<file path="config.mk">
export PLATFORM = ihp-sg13g2
export DESIGN_NAME = song_reader_poly
export DESIGN_NICKNAME = d
export VERILOG_FILES = /design/src/rtl/song_reader_poly.sv
export SDC_FILE = /design/constraint.sdc
export NUM_CORES = 1
export LEC_CHECK = 0
export ABC_CLOCK_PERIOD_IN_PS = 3100
export BUFFER_PORTS_ARGS = -buffer_cell sg13g2_buf_2
export CAP_MARGIN = 25
export CORE_AREA = 20 20 122 150
export CTS_CLUSTER_DIAMETER = 80
export CTS_CLUSTER_SIZE = 6
export DETAILED_ROUTE_END_ITERATION = 16
export DIE_AREA = 0 0 142 170
export PLACE_DENSITY = 0.73
export SLEW_MARGIN = 10
export SYNTH_ARGS = -nofsm -noshare
export SYNTH_HDL_FRONTEND = slang
export SYNTH_SLANG_ARGS = --single-unit
export TNS_END_PERCENT = 1
</file>
<file path="constraint.sdc">
create_clock -name clk -period 3.1 [get_ports clk]
set_input_delay 0.31 -clock clk [delete_from_list [all_inputs] [get_ports clk]]
set_output_delay 0.31 -clock clk [all_outputs]
set_load 0.005 [all_outputs]
</file>
<file path="src/rtl/song_reader_poly.sv">
// rtl/song_reader_poly.sv - multi-voice song ROM sequencer with beat-counted rests
// Optional feature macro: SONG_READER_END_MARKER_EN (zero-duration rest ends the song)
module song_reader_poly #(
    parameter int SONG_BITS = 2,
    parameter int ADDR_BITS = 5,
    parameter int NOTE_W    = 6,
    parameter int DUR_W     = 6,
    parameter int VOICE_W   = 2,
    parameter int VOICES    = 3
) (
    input  logic                          clk,
    input  logic                          reset,
    input  logic                          play,
    input  logic [SONG_BITS-1:0]          song,
    input  logic                          beat,
    output logic [SONG_BITS+ADDR_BITS-1:0] rom_addr,
    input  logic [VOICE_W+NOTE_W+DUR_W:0] rom_data,
    output logic [VOICES*NOTE_W-1:0]      note_bus,
    output logic [VOICES*DUR_W-1:0]       dur_bus,
    output logic [VOICES-1:0]             new_note,
    output logic                          song_done,
    output logic                          playing,
    output logic [ADDR_BITS-1:0]          ptr
);

    localparam int ENTRY_W = 1 + VOICE_W + NOTE_W + DUR_W;

    typedef enum logic [1:0] {
        PAUSED = 2'd0,
        FETCH  = 2'd1,
        DECODE = 2'd2,
        WAIT   = 2'd3
    } state_t;

    state_t                         state_q, state_d;
    logic [ADDR_BITS-1:0]           ptr_q, ptr_d;
    logic [SONG_BITS-1:0]           song_q, song_d;
    logic [DUR_W-1:0]               cnt_q, cnt_d;
    logic [VOICES*NOTE_W-1:0]       note_q, note_d;
    logic [VOICES*DUR_W-1:0]        dur_q, dur_d;
    logic [VOICES-1:0]              new_note_q, new_note_d;
    logic                           song_done_q, song_done_d;
    logic [SONG_BITS+ADDR_BITS-1:0] rom_addr_q;
    logic                           step, finish;

    logic                           ent_adv;
    logic [VOICE_W-1:0]             ent_voice;
    logic [NOTE_W-1:0]              ent_note;
    logic [DUR_W-1:0]               ent_dur;

    assign ent_adv   = rom_data[ENTRY_W-1];
    assign ent_voice = rom_data[NOTE_W+DUR_W +: VOICE_W];
    assign ent_note  = rom_data[DUR_W +: NOTE_W];
    assign ent_dur   = rom_data[DUR_W-1:0];

    always_comb begin
        state_d     = state_q;
        ptr_d       = ptr_q;
        song_d      = song_q;
        cnt_d       = cnt_q;
        note_d      = note_q;
        dur_d       = dur_q;
        new_note_d  = '0;
        song_done_d = 1'b0;
        step        = 1'b0;
        finish      = 1'b0;

        // A song change restarts the new song; it only stays paused if paused with play low.
        if (song != song_q) begin
            ptr_d   = '0;
            cnt_d   = '0;
            song_d  = song;
            state_d = (state_q == PAUSED && !play) ? PAUSED : FETCH;
        end else if (!play) begin
            state_d = PAUSED;
        end else begin
            case (state_q)
                PAUSED: state_d = (cnt_q != '0) ? WAIT : FETCH;
                FETCH:  state_d = DECODE;
                DECODE: begin
                    if (!ent_adv) begin
                        for (int v = 0; v < VOICES; v++) begin
                            if (ent_voice == VOICE_W'(v)) begin
                                note_d[v*NOTE_W +: NOTE_W] = ent_note;
                                dur_d[v*DUR_W +: DUR_W]    = ent_dur;
                                new_note_d[v]              = 1'b1;
                            end
                        end
                        step = 1'b1;
                    end else if (ent_dur != '0) begin
                        cnt_d   = ent_dur;
                        state_d = WAIT;
                    end else begin
`ifdef SONG_READER_END_MARKER_EN
                        finish = 1'b1;
`else
                        step = 1'b1;
`endif
                    end
                end
                WAIT: begin
                    if (beat) begin
                        if (cnt_q <= DUR_W'(1)) begin
                            cnt_d = '0;
                            step  = 1'b1;
                        end else begin
                            cnt_d = cnt_q - DUR_W'(1);
                        end
                    end
                end
                default: state_d = PAUSED;
            endcase
        end

        if (finish || (step && ptr_q == '1)) begin
            ptr_d       = '0;
            song_done_d = 1'b1;
            state_d     = PAUSED;
        end else if (step) begin
            ptr_d   = ptr_q + ADDR_BITS'(1);
            state_d = FETCH;
        end
    end

    always_ff @(posedge clk) begin
        if (!reset) begin
            state_q     <= PAUSED;
            ptr_q       <= '0;
            song_q      <= song;
            cnt_q       <= '0;
            note_q      <= '0;
            dur_q       <= '0;
            new_note_q  <= '0;
            song_done_q <= 1'b0;
            rom_addr_q  <= '0;
        end else begin
            state_q     <= state_d;
            ptr_q       <= ptr_d;
            song_q      <= song_d;
            cnt_q       <= cnt_d;
            note_q      <= note_d;
            dur_q       <= dur_d;
            new_note_q  <= new_note_d;
            song_done_q <= song_done_d;
            rom_addr_q  <= {song_d, ptr_d};
        end
    end

    assign rom_addr  = rom_addr_q;
    assign note_bus  = note_q;
    assign dur_bus   = dur_q;
    assign new_note  = new_note_q;
    assign song_done = song_done_q;
    assign playing   = (state_q != PAUSED);
    assign ptr       = ptr_q;

endmodule

</file>
==> flow_metrics.py <==
metrics = {
    "clock_network": {
        "post_cts_resized": 0,
        "clkTransAtPathRegs_ns": 0.03,
        "root_buffer": "buf_4",
        "cts_tree": "built",
        "cts_setup_buffers": 0,
        "cts_made_buffers": 17,
        "clockBufferDepth": 2,
        "ctsHoldBuffers": 0,
        "clk_latency_ns": 0.33,
        "clock_sinks": 57,
        "cts.htree.levels": 4,
    },
    "sta": {
        "fin_tns_setup_ns": 0,
        "hold_viol_final": 0,
        "slew_headroom_pct": 87.19,
        "min_period_over_period_pct": 52.07,
        "grt_setup_unrepaired": "no",
        "worst_slew_pin_slew_ns": 0.3212,
        "drv_fanout": 1,
        "final.min_clock_period_ns": 1.614,
        "fin_skew_ns": 0.003726,
        "max_clock_freq_mhz": 619.5,
        "report.final.slew_viol_count": 0,
        "setup_viol": 0,
    },
    "die": {
        "coreArea_um2": 12690,
        "pin_count": 74,
        "die_area_um2": 24140,
        "well_tap_count": 0,
        "row_count": 33,
        "die_x_um": 142,
        "initial_core_util_pct": 39.85,
        "fp.dieH_um": 170,
    },
    "min_path": {
        "hold_class": "in -> reg",
    },
    "setup_path": {
        "crit_required_ns": 3.30,
        "critPathKind": "reg -> reg",
        "cp-start-kind": "register",
        "cp_common_cell": "buf_1",
        "slowest_delay_ns": 0.31,
        "cp_top_family": "simple AND/OR/NAND/NOR gates",
        "endpoint_kind": "register",
        "critPathMaxFanout": 8,
        "critPathSlowestCell": "nor4_2",
        "cp.buffers_inverters": 3,
        "critPathArrivalTime_ns": 1.81,
        "worstPathCellList": "xnor2_1 > nand3_1 > nor4_2 > buf_1 > buf_1 > buf_1 > nand2_1 > a21oi_1",
    },
    "grt": {
        "grt_pass1_wl_mm": 15.73,
        "grt_pass1_vias": 2385,
        "grt_overflow": 0,
        "antenna_found_initial": 0,
        "grt_max_degree": 17,
        "grt_usage_pct": 6.087,
    },
    "finish": {
        "nets": 465,
        "insertedDiodeCount": 0,
        "multi_input_area_um2": 2003,
        "fillers": 756,
        "fin_cells": 449,
        "syn_to_final_growth_pct": 28.77,
        "drive_gt1_share_pct": 26.06,
        "regArea_um2": 2792,
    },
    "synthesis": {
        "syn_avg_cell_area_um2": 17.21,
        "ys_seq_area_share_pct": 55.20,
        "ys_types": 32,
        "syn-cell-area_um2": 5059,
        "synth-warning-count": 1,
        "ys_seq_elements": 57,
        "syn-instance-count": 294,
    },
    "pwr": {
        "clockPowerShare_pct": 36.5,
        "power_density_nw_per_um2": 255.9,
        "seqPwrFrac_pct": 60.0,
        "cellInternalPower_mw": 1.410,
        "swShare_pct": 15.37,
        "share_comb_of_total_power_pct": 3.5,
        "irDropWorstVdd_v": 0.003076,
        "leakage_nw": 414.2,
        "power_switching_mw": 0.2562,
    },
    "route": {
        "first_iter_violations": 119,
        "drc": 0,
        "vias_per_cell": 5.205,
        "wl_per_cell_um": 23.26,
        "dr_total_vias": 2337,
        "antenna_left": 0,
        "drtPass1Iterations": 4,
        "drt-total-wl_mm": 10.45,
    },
    "placement": {
        "dp.cells": 425,
        "gp_congestion": 0.4907,
        "hpwl_mm": 8.277,
        "portBuffers": 73,
    },
    "job": {
        "maxCapViolations": 0,
    },
    "outcome": {
        "violations": "max-fanout violations",
        "status": "finished with violations",
    },
}
## registers in the layout (all words and copies together) (netlist names)
| register | flops |
|---|---|
| note_bus | 18 |
| rom_addr | 3 |
| song_q | 2 |
| cnt_q | 6 |
| song_done | 1 |
| new_note | 3 |
| state_q | 2 |
| ptr | 4 |
| dur_bus | 18 |
## cells in the final DEF (no fill, tap or decap), types with 14 or more instances in the layout
cell / Yosys / final
nand2_1: 33 / 33
dfrbpq_1: 57 / 57
buf_1: 12 / 24
nand2b_1: 25 / 25
tiehi: 1 / 57
a21oi_1: 26 / 26
inv_1: 7 / 14
nand3_1: 15 / 15
buf_8: 2 / 16
o21ai_1: 24 / 24
buf_2: 6 / 73
## cell type report
type | count | area share (%)
clock buffers | 17 | 6.017
inverters | 7 | 0.5850
flip-flops and latches | 57 | 42.87
multi-input cells | 207 | 30.75
clock inverters | 7 | 0.5850
tie cells | 57 | 6.351
repair buffers | 97 | 12.84
## power groups by stage
| stage | combinational (mW) | sequential, mW | clock, mW |
|---|---|---|---|
| final | 0.0577 | 1.00 | 0.609 |
| after global routing | 0.0650 | 1.00 | 0.658 |
| after CTS | 0.0568 | 1.00 | 0.625 |
| after detailed placement | 0.0566 | 1.01 | 0 |
| after global placement | 0.0560 | 1.01 | 0 |
| after floorplan | 0.0301 | 1.01 | 0 |
## synth_stat cells, drive strengths merged
library cell / instances / area [um2]
nand3b: 1 / 12.70
and2: 5 / 45.36
o21ai: 24 / 217.7
a22oi: 4 / 43.39
nor3: 3 / 27.22
and3: 3 / 38.10
nor4: 6 / 87.09
tiehi: 1 / 7.258
buf: 22 / 217.7
a221oi: 2 / 29.03
or4: 1 / 16.33
nand4: 4 / 43.55
nand2: 46 / 381.0
a21o: 1 / 12.70
nor2b: 4 / 39.92
or3: 6 / 76.20
nand2b: 25 / 226.8
dfrbpq: 57 / 2792
or2: 4 / 36.29
xnor2: 2 / 29.03
inv: 7 / 38.10
and4: 2 / 29.03
a21oi: 36 / 381.0
nand3: 15 / 136.1
nor2: 13 / 94.35
## worst paths after layout
| path | from | cells past startpoint | slack [ns] | endpoint |
|---|---|---|---|---|
| worst max-delay path | song_q[0] | 8 | 1.49 | note_bus[8] |
| worst max register to register | song_q[0] | 8 | 1.49 | note_bus[8] |
| worst min register to register | note_bus[4] | 2 | 0.29 | note_bus[4] |
| worst min-delay path | song[0] | 1 | 0.09 | song_q[0] |
## through the flow
stage               area, um2  util, %  total power [mW]  hold WS, ns  setup WS, ns
floorplan                5465        -             1.039       0.2738         1.850
global placement         6084    47.93             1.066       0.2745         1.372
detailed placement       6084    47.93             1.066       0.2822         1.308
CTS                      6514    51.32             1.682      0.07569         1.500
global route             6514    51.32             1.722      0.05343         1.357
finish                   6514    51.32             1.667      0.08613         1.486
## cell families (layout without fill, tap and decap cells)
family / count (synthesis) / after routing / synth area share [%]
compound gates: 67 / 67 / 13.52
xor+xnor: 2 / 2 / 0.5739
buf+inv: 29 / 128 / 5.058
flops: 57 / 57 / 55.20
other cells: 1 / 57 / 0.1435
simple gates: 138 / 138 / 25.50
## routing by layer
| metal | wire length (um) | part of all wire (%) | vias up | GRT usage (%) |
|---|---|---|---|---|
| Metal2 | 6116 | 59 | 1019 | 16.15 |
| Metal1 | - | - | 1291 | - |
| Metal5 | 6 | 0.057 | - | 0 |
| Metal4 | 54 | 0.52 | 2 | 0 |
| Metal3 | 4268 | 41 | 25 | 9.023 |
(Power assumes the default switching activity.)
